`config.mk`:
```
export PLATFORM = ihp-sg13g2
export DESIGN_NAME = tone_arbiter
export DESIGN_NICKNAME = d
export VERILOG_FILES = /design/src/rtl/tone_arb_pkg.sv /design/src/rtl/key_debounce.sv /design/src/rtl/tone_arbiter.sv
export SDC_FILE = /design/constraint.sdc
export NUM_CORES = 1
export LEC_CHECK = 0
export BUFFER_PORTS_ARGS = -buffer_cell sg13g2_buf_2
export CAP_MARGIN = 25
export CORE_ASPECT_RATIO = 2
export CORE_MARGIN = 22
export CORE_UTILIZATION = 30
export DETAILED_ROUTE_END_ITERATION = 7
export HOLD_SLACK_MARGIN = 0.12
export SLEW_MARGIN = 25
export SYNTH_ARGS = -nofsm -noshare
export SYNTH_HDL_FRONTEND = slang
export SYNTH_SLANG_ARGS = --single-unit
```
`constraint.sdc`:
```
create_clock -name clk -period 1.5 [get_ports clk]
set_input_delay 0.075 -clock clk [delete_from_list [all_inputs] [get_ports clk]]
set_output_delay 0.075 -clock clk [all_outputs]
set_load 0.01 [all_outputs]
```
`src/rtl/tone_arb_pkg.sv`:
```
// Shared types, constants and counter-width helpers for the tone arbiter.
package tone_arb_pkg;

    localparam int unsigned NUM_KEYS  = 4;
    localparam int unsigned KEY_IDX_W = 2;

    localparam int unsigned DEF_DEBOUNCE_CYCLES = 500000;
    localparam int unsigned DEF_HALF_PERIOD_0   = 113600;
    localparam int unsigned DEF_HALF_PERIOD_1   = 101250;
    localparam int unsigned DEF_HALF_PERIOD_2   = 95550;
    localparam int unsigned DEF_HALF_PERIOD_3   = 85150;
    localparam int unsigned DEF_GAP_CYCLES      = 50000;

    typedef enum logic [1:0] {
        IDLE = 2'd0,
        PLAY = 2'd1,
        GAP  = 2'd2
    } state_t;

    // Width of a counter running 0..terminal-1; never narrower than one bit.
    function automatic int unsigned cnt_width(input int unsigned terminal);
        return (terminal < 2) ? 1 : $clog2(terminal);
    endfunction

    function automatic int unsigned max_of4(input int unsigned a, input int unsigned b,
                                            input int unsigned c, input int unsigned d);
        int unsigned m;
        m = a;
        if (b > m) m = b;
        if (c > m) m = c;
        if (d > m) m = d;
        return m;
    endfunction

endpackage

```
`src/rtl/key_debounce.sv`:
```
// One key input: 2-flop synchronizer followed by a stable-count debouncer.
module key_debounce
    import tone_arb_pkg::*;
#(
    parameter int unsigned DEBOUNCE_CYCLES = DEF_DEBOUNCE_CYCLES
) (
    input  logic clk,
    input  logic reset,
    input  logic raw,
    output logic level
);

    localparam int unsigned DW      = cnt_width(DEBOUNCE_CYCLES);
    localparam int unsigned DB_LAST = (DEBOUNCE_CYCLES > 0) ? DEBOUNCE_CYCLES - 1 : 0;

    logic          sync1;
    logic          sync2;
    logic [DW-1:0] stable_cnt;

    always_ff @(posedge clk) begin
        if (reset) begin
            sync1 <= 1'b0;
            sync2 <= 1'b0;
        end else begin
            sync1 <= raw;
            sync2 <= sync1;
        end
    end

    // Accept the synced level only after it has differed for DEBOUNCE_CYCLES in a row.
    always_ff @(posedge clk) begin
        if (reset) begin
            level      <= 1'b0;
            stable_cnt <= '0;
        end else if (sync2 == level) begin
            stable_cnt <= '0;
        end else if (stable_cnt == DW'(DB_LAST)) begin
            level      <= sync2;
            stable_cnt <= '0;
        end else begin
            stable_cnt <= stable_cnt + DW'(1);
        end
    end

endmodule

```
`src/rtl/tone_arbiter.sv`:
```
// Four-key tone arbiter: debounce, pick a winner, sequence one shared square-wave generator.
// Optional macro TONE_ARB_LAST_NOTE_EN selects last-note priority instead of fixed low-index priority.
module tone_arbiter
    import tone_arb_pkg::*;
#(
    parameter int unsigned DEBOUNCE_CYCLES = DEF_DEBOUNCE_CYCLES,
    parameter int unsigned HALF_PERIOD_0   = DEF_HALF_PERIOD_0,
    parameter int unsigned HALF_PERIOD_1   = DEF_HALF_PERIOD_1,
    parameter int unsigned HALF_PERIOD_2   = DEF_HALF_PERIOD_2,
    parameter int unsigned HALF_PERIOD_3   = DEF_HALF_PERIOD_3,
    parameter int unsigned GAP_CYCLES      = DEF_GAP_CYCLES
) (
    input  logic                 clk,
    input  logic                 reset,
    input  logic [NUM_KEYS-1:0]  key,
    output logic                 speaker,
    output logic                 playing,
    output logic [KEY_IDX_W-1:0] active_key
);

    localparam int unsigned HP_MAX   = max_of4(HALF_PERIOD_0, HALF_PERIOD_1,
                                               HALF_PERIOD_2, HALF_PERIOD_3);
    localparam int unsigned TW       = cnt_width(HP_MAX);
    localparam int unsigned GW       = cnt_width(GAP_CYCLES);
    localparam int unsigned GAP_LAST = (GAP_CYCLES > 0) ? GAP_CYCLES - 1 : 0;

    logic [NUM_KEYS-1:0]  key_db;
    logic                 any_key_c;
    logic [KEY_IDX_W-1:0] winner_c;
    logic [TW-1:0]        hp_last_c;

    state_t               state;
    logic [TW-1:0]        tone_cnt;
    logic [GW-1:0]        gap_cnt;

    for (genvar i = 0; i < NUM_KEYS; i++) begin : g_key
        key_debounce #(
            .DEBOUNCE_CYCLES (DEBOUNCE_CYCLES)
        ) u_debounce (
            .clk   (clk),
            .reset (reset),
            .raw   (key[i]),
            .level (key_db[i])
        );
    end

    function automatic logic [KEY_IDX_W-1:0] lowest_set(input logic [NUM_KEYS-1:0] v);
        logic [KEY_IDX_W-1:0] idx;
        idx = '0;
        for (int i = NUM_KEYS - 1; i >= 0; i--) begin
            if (v[i]) idx = KEY_IDX_W'(i);
        end
        return idx;
    endfunction

    assign any_key_c = |key_db;

`ifdef TONE_ARB_LAST_NOTE_EN
    logic [NUM_KEYS-1:0]  key_db_q;
    logic [NUM_KEYS-1:0]  rises_c;
    logic [KEY_IDX_W-1:0] last_winner;

    // Newest press wins; on release of the winner fall back to the lowest key still held.
    always_comb begin
        rises_c = key_db & ~key_db_q;
        if (|rises_c) begin
            winner_c = lowest_set(rises_c);
        end else if (key_db[last_winner]) begin
            winner_c = last_winner;
        end else begin
            winner_c = lowest_set(key_db);
        end
    end

    always_ff @(posedge clk) begin
        if (reset) begin
            key_db_q    <= '0;
            last_winner <= '0;
        end else begin
            key_db_q    <= key_db;
            last_winner <= winner_c;
        end
    end
`else
    assign winner_c = lowest_set(key_db);
`endif

    // Terminal tone count for the key currently sounding.
    always_comb begin
        case (active_key)
            2'd0:    hp_last_c = TW'(HALF_PERIOD_0 - 1);
            2'd1:    hp_last_c = TW'(HALF_PERIOD_1 - 1);
            2'd2:    hp_last_c = TW'(HALF_PERIOD_2 - 1);
            default: hp_last_c = TW'(HALF_PERIOD_3 - 1);
        endcase
    end

    always_ff @(posedge clk) begin
        if (reset) begin
            state      <= IDLE;
            speaker    <= 1'b0;
            playing    <= 1'b0;
            active_key <= '0;
            tone_cnt   <= '0;
            gap_cnt    <= '0;
        end else begin
            case (state)
                IDLE: begin
                    speaker <= 1'b0;
                    if (any_key_c) begin
                        state      <= PLAY;
                        playing    <= 1'b1;
                        active_key <= winner_c;
                        tone_cnt   <= '0;
                    end
                end

                // Release-all outranks a winner change; otherwise run the half-period counter.
                PLAY: begin
                    if (!any_key_c) begin
                        state   <= IDLE;
                        playing <= 1'b0;
                        speaker <= 1'b0;
                    end else if (winner_c != active_key) begin
                        if (GAP_CYCLES > 0) begin
                            state   <= GAP;
                            playing <= 1'b0;
                            speaker <= 1'b0;
                            gap_cnt <= '0;
                        end else begin
                            active_key <= winner_c;
                            tone_cnt   <= '0;
                            speaker    <= 1'b0;
                        end
                    end else if (tone_cnt == hp_last_c) begin
                        speaker  <= ~speaker;
                        tone_cnt <= '0;
                    end else begin
                        tone_cnt <= tone_cnt + TW'(1);
                    end
                end

                GAP: begin
                    speaker <= 1'b0;
                    if (gap_cnt == GW'(GAP_LAST)) begin
                        gap_cnt <= '0;
                        if (any_key_c) begin
                            state      <= PLAY;
                            playing    <= 1'b1;
                            active_key <= winner_c;
                            tone_cnt   <= '0;
                        end else begin
                            state <= IDLE;
                        end
                    end else begin
                        gap_cnt <= gap_cnt + GW'(1);
                    end
                end

                default: begin
                    state   <= IDLE;
                    speaker <= 1'b0;
                    playing <= 1'b0;
                end
            endcase
        end
    end

endmodule

```
==> results of run 1 <==
[how the worst min path moves through the flow]
stage	start	endpoint	depth (start not counted)
after floorplan	key[0]	g_key[0].u_debounce.sync1	1
after global placement	key[0]	g_key[0].u_debounce.sync1	2
after detailed placement	key[2]	g_key[2].u_debounce.sync1	2
after CTS	g_key[0].u_debounce.sync1	g_key[0].u_debounce.sync2	1
after global routing	g_key[0].u_debounce.sync1	g_key[0].u_debounce.sync2	1
final	g_key[0].u_debounce.sync1	g_key[0].u_debounce.sync2	1
[final cells by class]
type                       instances  area [um2]
fill                            2453       23920
sequential                       127        6225
multi-input combinational        514        5265
clock buffer                      49        2223
tie                              127       921.7
timing repair buffer              84       800.2
inverter                          21       114.3
clock inverter                     1       5.443
[cells in the final DEF, fill, tap and decap left out, types with 5 or more instances in the layout]
cell type | Yosys | final
a21oi_1 | 31 | 30
a21oi_2 | 13 | 14
a221oi_1 | 6 | 6
and2_1 | 19 | 18
and4_1 | 9 | 9
buf_1 | 21 | 52
buf_16 | 0 | 49
buf_2 | 18 | 16
buf_4 | 2 | 7
dfrbpq_1 | 127 | 125
dlygate4sd3_1 | 0 | 5
inv_1 | 21 | 22
nand2_1 | 45 | 45
nand2b_1 | 17 | 17
nand3_1 | 37 | 37
nand3b_1 | 9 | 9
nand4_1 | 23 | 23
nor2_1 | 102 | 102
nor2b_1 | 18 | 18
nor3_1 | 13 | 11
nor4_1 | 15 | 13
o21ai_1 | 40 | 40
or2_1 | 6 | 6
or3_1 | 21 | 21
tiehi | 1 | 127
xnor2_1 | 39 | 39
xor2_1 | 36 | 36
[power by group through the flow]
| stage | Sequential, mW | Combinational [mW] | Clock, mW |
|---|---|---|---|
| floorplan | 4.64 | 0.0660 | 0 |
| global placement | 4.64 | 0.0856 | 0 |
| detailed placement | 4.64 | 0.0860 | 0 |
| CTS | 4.61 | 0.0942 | 6.32 |
| global route | 4.61 | 0.113 | 6.50 |
| finish | 4.61 | 0.0981 | 6.24 |
[per-layer routing]
layer,GRT usage,routed length (um),part of all wire,vias up
Metal2,0.1350,12270,0.65,2201
Metal1,-,-,-,2827
Metal4,0.001025,643,0.034,0
Metal5,0,0,0,-
Metal3,0.04955,5937,0.31,96
[cell families after synthesis]
| kind of cell | Yosys count |
|---|---|
| DFF | 127 |
| xor gates and xnor gates | 75 |
| muxes | 4 |
| and+or+nand+nor | 342 |
| buffers and inverters | 66 |
| AOI/OAI and AO/OA | 93 |
| other | 1 |
[Yosys cell counts]
| master | instances | share of area |
|---|---|---|
| a21o_1 | 1 | 0.0011 |
| a21oi_1 | 31 | 0.023 |
| a21oi_2 | 13 | 0.016 |
| a221oi_1 | 6 | 0.0073 |
| a22oi_1 | 2 | 0.0018 |
| and2_1 | 19 | 0.014 |
| and3_1 | 4 | 0.0042 |
| and4_1 | 9 | 0.011 |
| buf_1 | 21 | 0.013 |
| buf_2 | 18 | 0.014 |
| buf_4 | 2 | 0.0024 |
| buf_8 | 4 | 0.0079 |
| dfrbpq_1 | 127 | 0.52 |
| inv_1 | 21 | 0.0095 |
| mux2_1 | 4 | 0.0060 |
| nand2_1 | 45 | 0.027 |
| nand2b_1 | 17 | 0.013 |
| nand3_1 | 37 | 0.028 |
| nand3b_1 | 9 | 0.0095 |
| nand4_1 | 23 | 0.021 |
| nor2_1 | 102 | 0.062 |
| nor2b_1 | 18 | 0.014 |
| nor3_1 | 13 | 0.0098 |
| nor4_1 | 15 | 0.014 |
| nor4_2 | 1 | 0.0018 |
| o21ai_1 | 40 | 0.030 |
| or2_1 | 6 | 0.0045 |
| or3_1 | 21 | 0.022 |
| or4_1 | 3 | 0.0036 |
| tiehi | 1 | 0.00060 |
| xnor2_1 | 39 | 0.047 |
| xor2_1 | 36 | 0.044 |
[through the flow]
stage	utilization	hold WS, ns
finish	0.3941	0.2543
global route	0.3941	0.2614
CTS	0.3901	0.2551
detailed placement	0.3315	0.2323
global placement	0.3315	0.2306
floorplan	-	0.1651
[what timing repair did]
| action | in CTS | in global routing |
|---|---|---|
| pin swaps | 2 | 14 |
| resized for setup | 0 | 12 |
| setup endpoints to repair | 2 | 46 |
| cloned | 0 | 0 |
| setup buffers | 0 | 12 |
| hold buffers | 5 | 0 |
| endpoints found under the hold margin | 13 | 0 |
[critical path: stages, from the launching register on]
cell      delay, ns
dfrbpq_2       0.20
nand4_1        0.19
or4_1          0.22
o21ai_1        0.14
a221oi_1       0.13
buf_8          0.11
buf_4          0.09
or3_1          0.16
a21oi_2        0.07
[registers in the layout, indices dropped and copies added (netlist names), 2 cells and up]
register,count
active_key,2
g_key.u_debounce.sync1,4
g_key.u_debounce.level,4
g_key.u_debounce.sync2,4
tone_cnt,17
gap_cnt,16
state,2
g_key.u_debounce.stable_cnt,76
==> impl_metrics.env, run 1 <==
export IMPL_report_final_setup_viol=0
export IMPL_dr_pass1_iters=5
export IMPL_finalInstanceArea_mm2=0.01555
export IMPL_clockRootBuffer="buf_16"
export IMPL_place_hpwl_mm=13.67
export IMPL_synth_seq_area_share=0.5183
export IMPL_cts_made_buffers=49
export IMPL_r2r_cells=8
export IMPL_clk_path_buf_depth=3
export IMPL_synth_xor_area_share=0.09069
export IMPL_startpoint="gap_cnt[3]"
export IMPL_fin_nets=930
export IMPL_fin_skew_ns=0.008972
export IMPL_seqPwrFrac=0.421
export IMPL_path_max_fanout=8
export IMPL_dieArea_mm2=0.06062
export IMPL_cts_tree="done"
export IMPL_cp_required_ns=1.66
export IMPL_place_ws_ns=-0.004286
export IMPL_critPathArrivalTime_ns=1.58
export IMPL_syn_area_mm2=0.01200
export IMPL_maxCapViolations=0
export IMPL_r2r_end="tone_cnt[14]"
export IMPL_wl_mm=18.85
export IMPL_setup_ws_ns=0.08523
export IMPL_crit_type="register to register"
export IMPL_die_w_um=185.4
export IMPL_drcViolationCount=0
export IMPL_instances_no_fill=923
export IMPL_yosys_area_share_simple=0.2588
export IMPL_io_buffers=9
export IMPL_syn_inst=708
export IMPL_status="complete, but fails checks"
export IMPL_io_pins=10
export IMPL_reg2reg_from="gap_cnt[3]"
export IMPL_slew_viol_final=0
export IMPL_coreArea_mm2=0.03947
export IMPL_gp_congestion=0.4569
export IMPL_start_util=0.3041
export IMPL_vias=5124
export IMPL_placed_cell_area_mm2=0.01309
export IMPL_irDropWorstVdd_mv=10.77
export IMPL_grt_max_degree=17
export IMPL_clkLatencyLatePin_ns=0.29
export IMPL_dpl_cell_count=856
export IMPL_grt_pass1_vias=5095
export IMPL_p_leak_nw=1586
export IMPL_synth_comb_area_leader="simple AND/OR/NAND/NOR gates"
export IMPL_synth_cell_types=32
export IMPL_grt_pass1_wl_mm=30.95
export IMPL_p_clk_frac=0.570
export IMPL_startpoint_type="register"
export IMPL_fin_crit_sh=0.9432
export IMPL_layout_drive_gt1_share=0.1062
export IMPL_syn_to_final_growth_pct=29.58
export IMPL_die_y_um=326.9
export IMPL_clock_sinks=127
export IMPL_clk_pin_slew_worst_paths_ns=0.02
export IMPL_yosys_warnings=1
export IMPL_wl_per_cell_um=20.42
export IMPL_antenna_cells=0
export IMPL_antenna_found_initial=0
export IMPL_relSlewSlack=0.8765
export IMPL_synth_compound_area_frac=0.07950
export IMPL_max_freq_mhz=706.8
export IMPL_taps=0
export IMPL_power_density_mw_per_mm2=704.2
export IMPL_hold_viol_final=0
export IMPL_intPower_mw=9.361
export IMPL_r2r_slack_ns=0.09
export IMPL_muxShareOfSynthArea=0.006046
export IMPL_cp_end_kind="register"
export IMPL_viasPerCell=5.551
export IMPL_ant_nets=0
export IMPL_fanout_violations=1
export IMPL_fin_tns_setup_ns=0
export IMPL_num_rows=74
export IMPL_synth_area_per_cell_um2=16.95
export IMPL_switching_share=0.1453
export IMPL_grt_overflow_total=0
export IMPL_tightest_slew_ns=0.3098
export IMPL_pwr_share_comb=0.009
export IMPL_h_tree_depth=5
export IMPL_p_sw_mw=1.591
export IMPL_violations="fanout limit"
export IMPL_hp_class="register to register"
export IMPL_endpoint="tone_cnt[14]"
export IMPL_ys_ff_latch=127
export IMPL_fin_crit_ns=1.415
export IMPL_grt_use_total=0.04403
export IMPL_drtIter0Drc=191
export IMPL_power_total_mw=10.95
(Power assumes the default switching activity.)
==> inputs of run 2 (changes only) <==
--- a/config.mk
+++ b/config.mk
@@ -5,12 +5,13 @@
 export SDC_FILE = /design/constraint.sdc
 export NUM_CORES = 1
 export LEC_CHECK = 0
-export BUFFER_PORTS_ARGS = -buffer_cell sg13g2_buf_2
 export CAP_MARGIN = 25
 export CORE_ASPECT_RATIO = 2
 export CORE_MARGIN = 22
 export CORE_UTILIZATION = 30
+export CTS_CLUSTER_DIAMETER = 40
 export DETAILED_ROUTE_END_ITERATION = 7
+export DONT_BUFFER_PORTS = 1
 export HOLD_SLACK_MARGIN = 0.12
 export SLEW_MARGIN = 25
 export SYNTH_ARGS = -nofsm -noshare
==> run 2 against run 1 <==
Effect of this change: the flow still finishes with violations (fanout limit); via count decreased by 0.25%; clock skew fell by 0.0021 ns; cell count decreased by 0.87%; fmax is 1.4% lower; power is essentially flat; cell area down 0.70%; count of clock-buffer cells in the layout stayed put; non-clock buffer count down 8; highest routed layer unchanged.
==> impl_metrics.env, run 2 (synthesis gave the netlist of run 1 again) <==
export IMPL_power_total_mw=10.95
export IMPL_dieArea_mm2=0.06062
export IMPL_coreArea_mm2=0.03947
export IMPL_maxCapViolations=0
export IMPL_max_freq_mhz=697.1
export IMPL_startpoint_type="register"
export IMPL_hold_viol_final=0
export IMPL_largest_reg_flops=76
export IMPL_startpoint="g_key[3].u_debounce.stable_cnt[0]"
export IMPL_cts_tree="done"
export IMPL_layout_commonest_cell="tiehi"
export IMPL_cp_required_ns=1.66
export IMPL_power_density_mw_per_mm2=708.8
export IMPL_violations="fanout limit"
export IMPL_reg2reg_from="g_key[3].u_debounce.stable_cnt[0]"
export IMPL_slowest_stage="and4_1"
export IMPL_fanout_violations=1
export IMPL_min_from="reset"
export IMPL_relSlewSlack=0.8933
export IMPL_drtIter0Drc=205
export IMPL_slew_viol_final=0
export IMPL_start_util=0.3041
export IMPL_fin_crit_sh=0.9563
export IMPL_crit_chain="nand4_1, nor3_1, and4_1, nand2_1, or3_1, a21oi_1"
export IMPL_grt_max_degree=34
export IMPL_clock_sinks=127
export IMPL_irDropWorstVdd_mv=6.200
export IMPL_antenna_cells=0
export IMPL_p_leak_nw=1594
export IMPL_critPathMaxStageDelay_ns=0.28
export IMPL_r2r_cells=6
export IMPL_grt_use_total=0.04259
export IMPL_clockRootBuffer="buf_16"
export IMPL_fin_nets=922
export IMPL_cp_end_kind="register"
export IMPL_fin_tns_setup_ns=0
export IMPL_cp_buffers_inverters=0
export IMPL_top_regs="g_key.u_debounce.stable_cnt x76, tone_cnt x17, gap_cnt x16"
export IMPL_clk_path_buf_depth=3
export IMPL_die_y_um=326.9
export IMPL_final_cell_mix="127 x tiehi, 124 x dfrbpq_1, 102 x nor2_1"
export IMPL_rsz0062_at_grt="no"
export IMPL_taps=0
export IMPL_grt_overflow_total=0
export IMPL_grt_pass1_vias=4922
export IMPL_crit_type="register to register"
export IMPL_status="complete, but fails checks"
export IMPL_clkLatencyLatePin_ns=0.29
export IMPL_dr_pass1_iters=4
export IMPL_wl_per_cell_um=20.31
export IMPL_wl_mm=18.58
export IMPL_num_rows=74
export IMPL_layout_drive_gt1_share=0.09071
export IMPL_io_pins=10
export IMPL_report_final_setup_viol=0
export IMPL_place_ws_ns=0.01503
export IMPL_io_buffers=0
export IMPL_die_w_um=185.4
export IMPL_setup_ws_ns=0.06551
export IMPL_fin_skew_ns=0.006851
export IMPL_worstHoldPathCells=2
export IMPL_h_tree_depth=5
export IMPL_antenna_found_initial=0
export IMPL_fin_crit_ns=1.434
export IMPL_syn_to_final_growth_pct=28.67
export IMPL_viasPerCell=5.586
export IMPL_clk_pin_slew_worst_paths_ns=0.02
export IMPL_critPathArrivalTime_ns=1.59
export IMPL_place_hpwl_mm=13.01
export IMPL_gp_congestion=0.4635
export IMPL_hp_class="input pin to register"
export IMPL_path_max_fanout=5
export IMPL_grt_pass1_wl_mm=30.04
export IMPL_regMostFlops="g_key.u_debounce.stable_cnt"
export IMPL_vias=5111
export IMPL_cts_made_buffers=49
export IMPL_drcViolationCount=0
export IMPL_tightest_slew_ns=0.2676
export IMPL_ant_nets=0
export IMPL_final_hold_worst_slack_ns=0.2115
export IMPL_fill_cells=2432
export IMPL_worst_path_stages=6
export IMPL_cpLargestDelayFamily="simple AND/OR/NAND/NOR gates"
==> run 2: cell types whose count changed in the layout (fill, tap and decap cells not counted), moves of 2 or more <==
cell and change:
buf_2 -7, buf_4 -5, dlygate4sd3_1 +3, buf_1 +2
==> run 2: routing by layer <==
metal   up-vias  global-route usage  routed length [um]
Metal1     2803                   -                   -
Metal2     2212              0.1260               11760
Metal3       96             0.05197                6271
Metal4        0           0.0004391                 547
Metal5        -                   0                   0
==> run 2: through the flow <==
| step | instance area [um2] | utilization | std cells |
|---|---|---|---|
| detailed placement | 12910 | 0.3271 | 840 |
| global placement | 12910 | 0.3271 | 840 |
| global route | 15450 | 0.3913 | 915 |
| floorplan | 12920 | - | 834 |
| finish | 15450 | 0.3913 | 915 |
| CTS | 15270 | 0.3868 | 898 |
==> run 2: what timing repair did <==
item	4_1_cts	5_1_grt
hold endpoints to repair	48	0
pin swaps	1	11
hold buffers	8	0
endpoints found under the setup margin	1	42
resized for setup	0	10
gates cloned	0	0
setup buffers	0	11
==> run 2: path summary, 6_finish.rpt <==
kind | slack, ns | endpoint
setup / recovery | 0.07 | g_key[3].u_debounce.stable_cnt[18]
hold / removal | 0.21 | g_key[3].u_debounce.sync1
setup reg to reg | 0.07 | g_key[3].u_debounce.stable_cnt[18]
hold reg to reg | 0.25 | g_key[1].u_debounce.sync2
==> run 2: final cells by class <==
class | instances | area (um2) | area share
sequential | 127 | 6227 | 0.4031
multi-input combinational | 514 | 5251 | 0.3400
clock buffer | 49 | 2223 | 0.1439
tie | 127 | 921.7 | 0.05967
timing repair buffer | 76 | 704.0 | 0.04558
inverter | 21 | 114.3 | 0.007400
clock inverter | 1 | 5.443 | 0.0003524
==> run 2: where the power goes <==
part	internal, mW	total (mW)	switching (mW)
Sequential	4.61	4.61	0.00446
Clock	4.72	6.23	1.51
Combinational	0.0305	0.0991	0.0685
Total	9.36	10.9	1.58
==> inputs of run 3 (changes only) <==
--- a/config.mk
+++ b/config.mk
@@ -5,6 +5,7 @@
 export SDC_FILE = /design/constraint.sdc
 export NUM_CORES = 1
 export LEC_CHECK = 0
+export ABC_AREA = 1
 export CAP_MARGIN = 25
 export CORE_ASPECT_RATIO = 2
 export CORE_MARGIN = 22
==> run 3 against run 2 <==
Effect of this change: setup slack worse by 0.21 ns; sequential power hardly changed; cell count is 16% higher; cell area is 1.4% lower; routed wire length is 1.4% higher; critical path type unchanged; power is 17% lower; sequential share of layout area is 0.60 points higher; first-iteration DRC count is 44% higher; register-to-register slack worse by 0.21 ns; the run ends with fanout limit, setup timing unresolved; fmax is 13% lower; largest cell class unchanged.
==> impl_metrics.env, run 3 <==
export IMPL_synth_compound_area_frac=0.05958
export IMPL_fin_crit_ns=1.644
export IMPL_critPathMaxStageDelay_ns=0.18
export IMPL_worstHoldPathCells=2
export IMPL_ys_top_cells_by_area="dfrbpq_1 56%, nor2_1 8.3%, nor3_1 6.7%"
export IMPL_ant_nets=0
export IMPL_grt_max_degree=24
export IMPL_pwr_share_comb=0.011
export IMPL_antenna_found_initial=0
export IMPL_wl_per_cell_um=17.79
export IMPL_startpoint_type="register"
export IMPL_synth_top_area_cell="dfrbpq_1"
export IMPL_p_clk_frac=0.483
export IMPL_syn_to_final_growth_pct=37.82
export IMPL_clk_path_buf_depth=3
export IMPL_cts_made_buffers=49
export IMPL_rsz0062_at_grt="yes"
export IMPL_wl_mm=18.84
export IMPL_dr_pass1_iters=4
export IMPL_coreArea_mm2=0.03633
export IMPL_grt_use_total=0.04577
export IMPL_synth_top_area_share=0.5631
export IMPL_slowest_stage="dfrbpq_1"
export IMPL_fin_util=0.4192
export IMPL_h_tree_depth=5
export IMPL_cpMostUsedCell="nor2_2"
export IMPL_antenna_cells=0
export IMPL_top_regs="g_key.u_debounce.stable_cnt x76, tone_cnt x17, gap_cnt x16"
export IMPL_gp_congestion=0.4641
export IMPL_yosys_area_share_simple=0.3000
export IMPL_viasPerCell=5.120
export IMPL_violations="fanout limit, setup timing"
export IMPL_slew_viol_final=0
export IMPL_p_leak_nw=1390
export IMPL_cp_required_ns=1.75
export IMPL_seqPwrFrac=0.506
export IMPL_die_y_um=315.4
export IMPL_fin_nets=1066
export IMPL_maxCapViolations=0
export IMPL_cp_end_kind="register"
export IMPL_synthTopCellsByCount="127 x dfrbpq_1, 127 x nor2_1, 105 x inv_1"
export IMPL_grt_overflow_total=0
export IMPL_report_final_setup_viol=21
export IMPL_num_rows=71
export IMPL_layout_commonest_cell="buf_1"
export IMPL_setup_ws_ns=-0.1438
export IMPL_fin_tns_setup_ns=-1.088
export IMPL_synth_cell_types=28
export IMPL_irDropWorstVdd_mv=4.399
export IMPL_place_ws_ns=-0.04191
export IMPL_drtIter0Drc=296
export IMPL_synthFlopType="dfrbpq_1"
export IMPL_start_util=0.3042
export IMPL_drcViolationCount=0
export IMPL_switching_share=0.1447
export IMPL_place_hpwl_mm=12.79
export IMPL_p_sw_mw=1.319
export IMPL_crit_type="register to register"
export IMPL_path_max_fanout=3
export IMPL_fanout_violations=1
export IMPL_clockRootBuffer="buf_8"
export IMPL_die_w_um=179.7
export IMPL_synth_seq_area_share=0.5631
export IMPL_relSlewSlack=0.8983
export IMPL_hold_viol_final=0
export IMPL_clk_pin_slew_worst_paths_ns=0.02
export IMPL_regMostFlops="g_key.u_debounce.stable_cnt"
export IMPL_power_density_mw_per_mm2=598.6
export IMPL_dieArea_mm2=0.05668
export IMPL_dpl_cell_count=904
export IMPL_final_cell_mix="160 x buf_1, 127 x tiehi, 122 x dfrbpq_1"
export IMPL_syn_inst=704
export IMPL_io_buffers=0
export IMPL_power_total_mw=9.115
export IMPL_max_freq_mhz=608.4
export IMPL_hp_class="input pin to register"
export IMPL_synth_area_per_cell_um2=15.70
export IMPL_cts_tree="done"
export IMPL_yosys_warnings=1
export IMPL_r2r_cells=14
export IMPL_clkLatencyLatePin_ns=0.37
export IMPL_critPathArrivalTime_ns=1.89
export IMPL_synth_xor_area_share=0.01445
export IMPL_fin_skew_ns=0.01130
export IMPL_syn_area_mm2=0.01105
export IMPL_io_pins=10
export IMPL_grt_pass1_wl_mm=29.69
export IMPL_layout_drive_gt1_share=0.1624
export IMPL_instances_no_fill=1059
export IMPL_tightest_slew_ns=0.2550
export IMPL_largest_reg_flops=76
export IMPL_crit_chain="nand3_1, nor2_2, nand3_1, nor2_2, nand2_2, buf_1, inv_2, nand2_2, nor2_2, nand4_1, nor2_2, nand3_1, xnor2_1, nor2_2"
export IMPL_synth_comb_area_leader="simple AND/OR/NAND/NOR gates"
export IMPL_ys_ff_latch=127
export IMPL_status="complete, but fails checks"
export IMPL_intPower_mw=7.794
export IMPL_fin_crit_sh=1.096
export IMPL_clock_sinks=127
export IMPL_grt_pass1_vias=5052
export IMPL_taps=0
export IMPL_vias=5422
export IMPL_muxShareOfSynthArea=0
[run 3: per-layer routing]
metal	share of wire	track usage	vias to the layer above	wire [um]
Metal5	0	0	-	0
Metal4	0.041	0.001428	0	776
Metal3	0.31	0.05250	135	5776
Metal2	0.65	0.1387	2278	12280
Metal1	-	-	3009	-
[run 3: worst paths after layout]
| check | startpoint | to | slack, ns |
|---|---|---|---|
| worst max-delay path | gap_cnt[2] | gap_cnt[15] | -0.14 |
| worst min-delay path | key[2] | g_key[2].u_debounce.sync1 | 0.17 |
| worst max register to register | gap_cnt[2] | gap_cnt[15] | -0.14 |
| worst min register to register | g_key[2].u_debounce.sync1 | g_key[2].u_debounce.sync2 | 0.24 |
[run 3: final cells by class]
class	count	area [um2]
Timing Repair Buffer	193	1629
Clock buffer	49	1504
Inverter	107	602.4
Fill cell	2258	21100
Multi-Input combinational cell	455	4335
Tie cell	127	921.7
Clock inverter	1	5.443
Sequential cell	127	6231
[run 3: timing repair]
| item | CTS | global route |
|---|---|---|
| endpoints found under the hold margin | 45 | 0 |
| pin swaps | 15 | 32 |
| gates resized for setup | 7 | 63 |
| hold buffers | 7 | 0 |
| setup buffers | 44 | 65 |
| endpoints found under the setup margin | 7 | 59 |
[run 3: power by group through the flow]
stage          combinational [mW]  sequential, mW  clock (mW)
6_report                    0.104            4.61        4.40
5_1_grt                     0.119            4.61        4.63
4_1_cts                    0.0915            4.61        4.47
3_5_place_dp               0.0734            4.64           0
3_3_place_gp               0.0734            4.64           0
2_1_floorplan              0.0606            4.64           0
[run 3: kinds of logic (layout without fill, tap and decap cells)]
logic type / after synthesis / in the layout
other: 1 / 127
AO/OA/AOI/OAI: 66 / 66
AND/OR/NAND/NOR: 378 / 378
buffers and inverters: 121 / 350
flip-flops: 127 / 127
XOR/XNOR: 11 / 11
[run 3: worst max-delay path: cells and delay by family, from the launching register on]
kind | cells | cell delay [ns]
xor gates and xnor gates | 1 | 0.13
DFF | 1 | 0.18
and+or+nand+nor | 11 | 1.08
buffers and inverters | 2 | 0.14
[run 3: per-stage QoR]
| stage | area, um2 | hold WS [ns] |
|---|---|---|
| final | 15230 | 0.1719 |
| after global routing | 15230 | 0.1536 |
| after CTS | 14560 | 0.1631 |
| after detailed placement | 12600 | 0.1675 |
| after global placement | 12600 | 0.1665 |
| after floorplan | 11980 | 0.1651 |
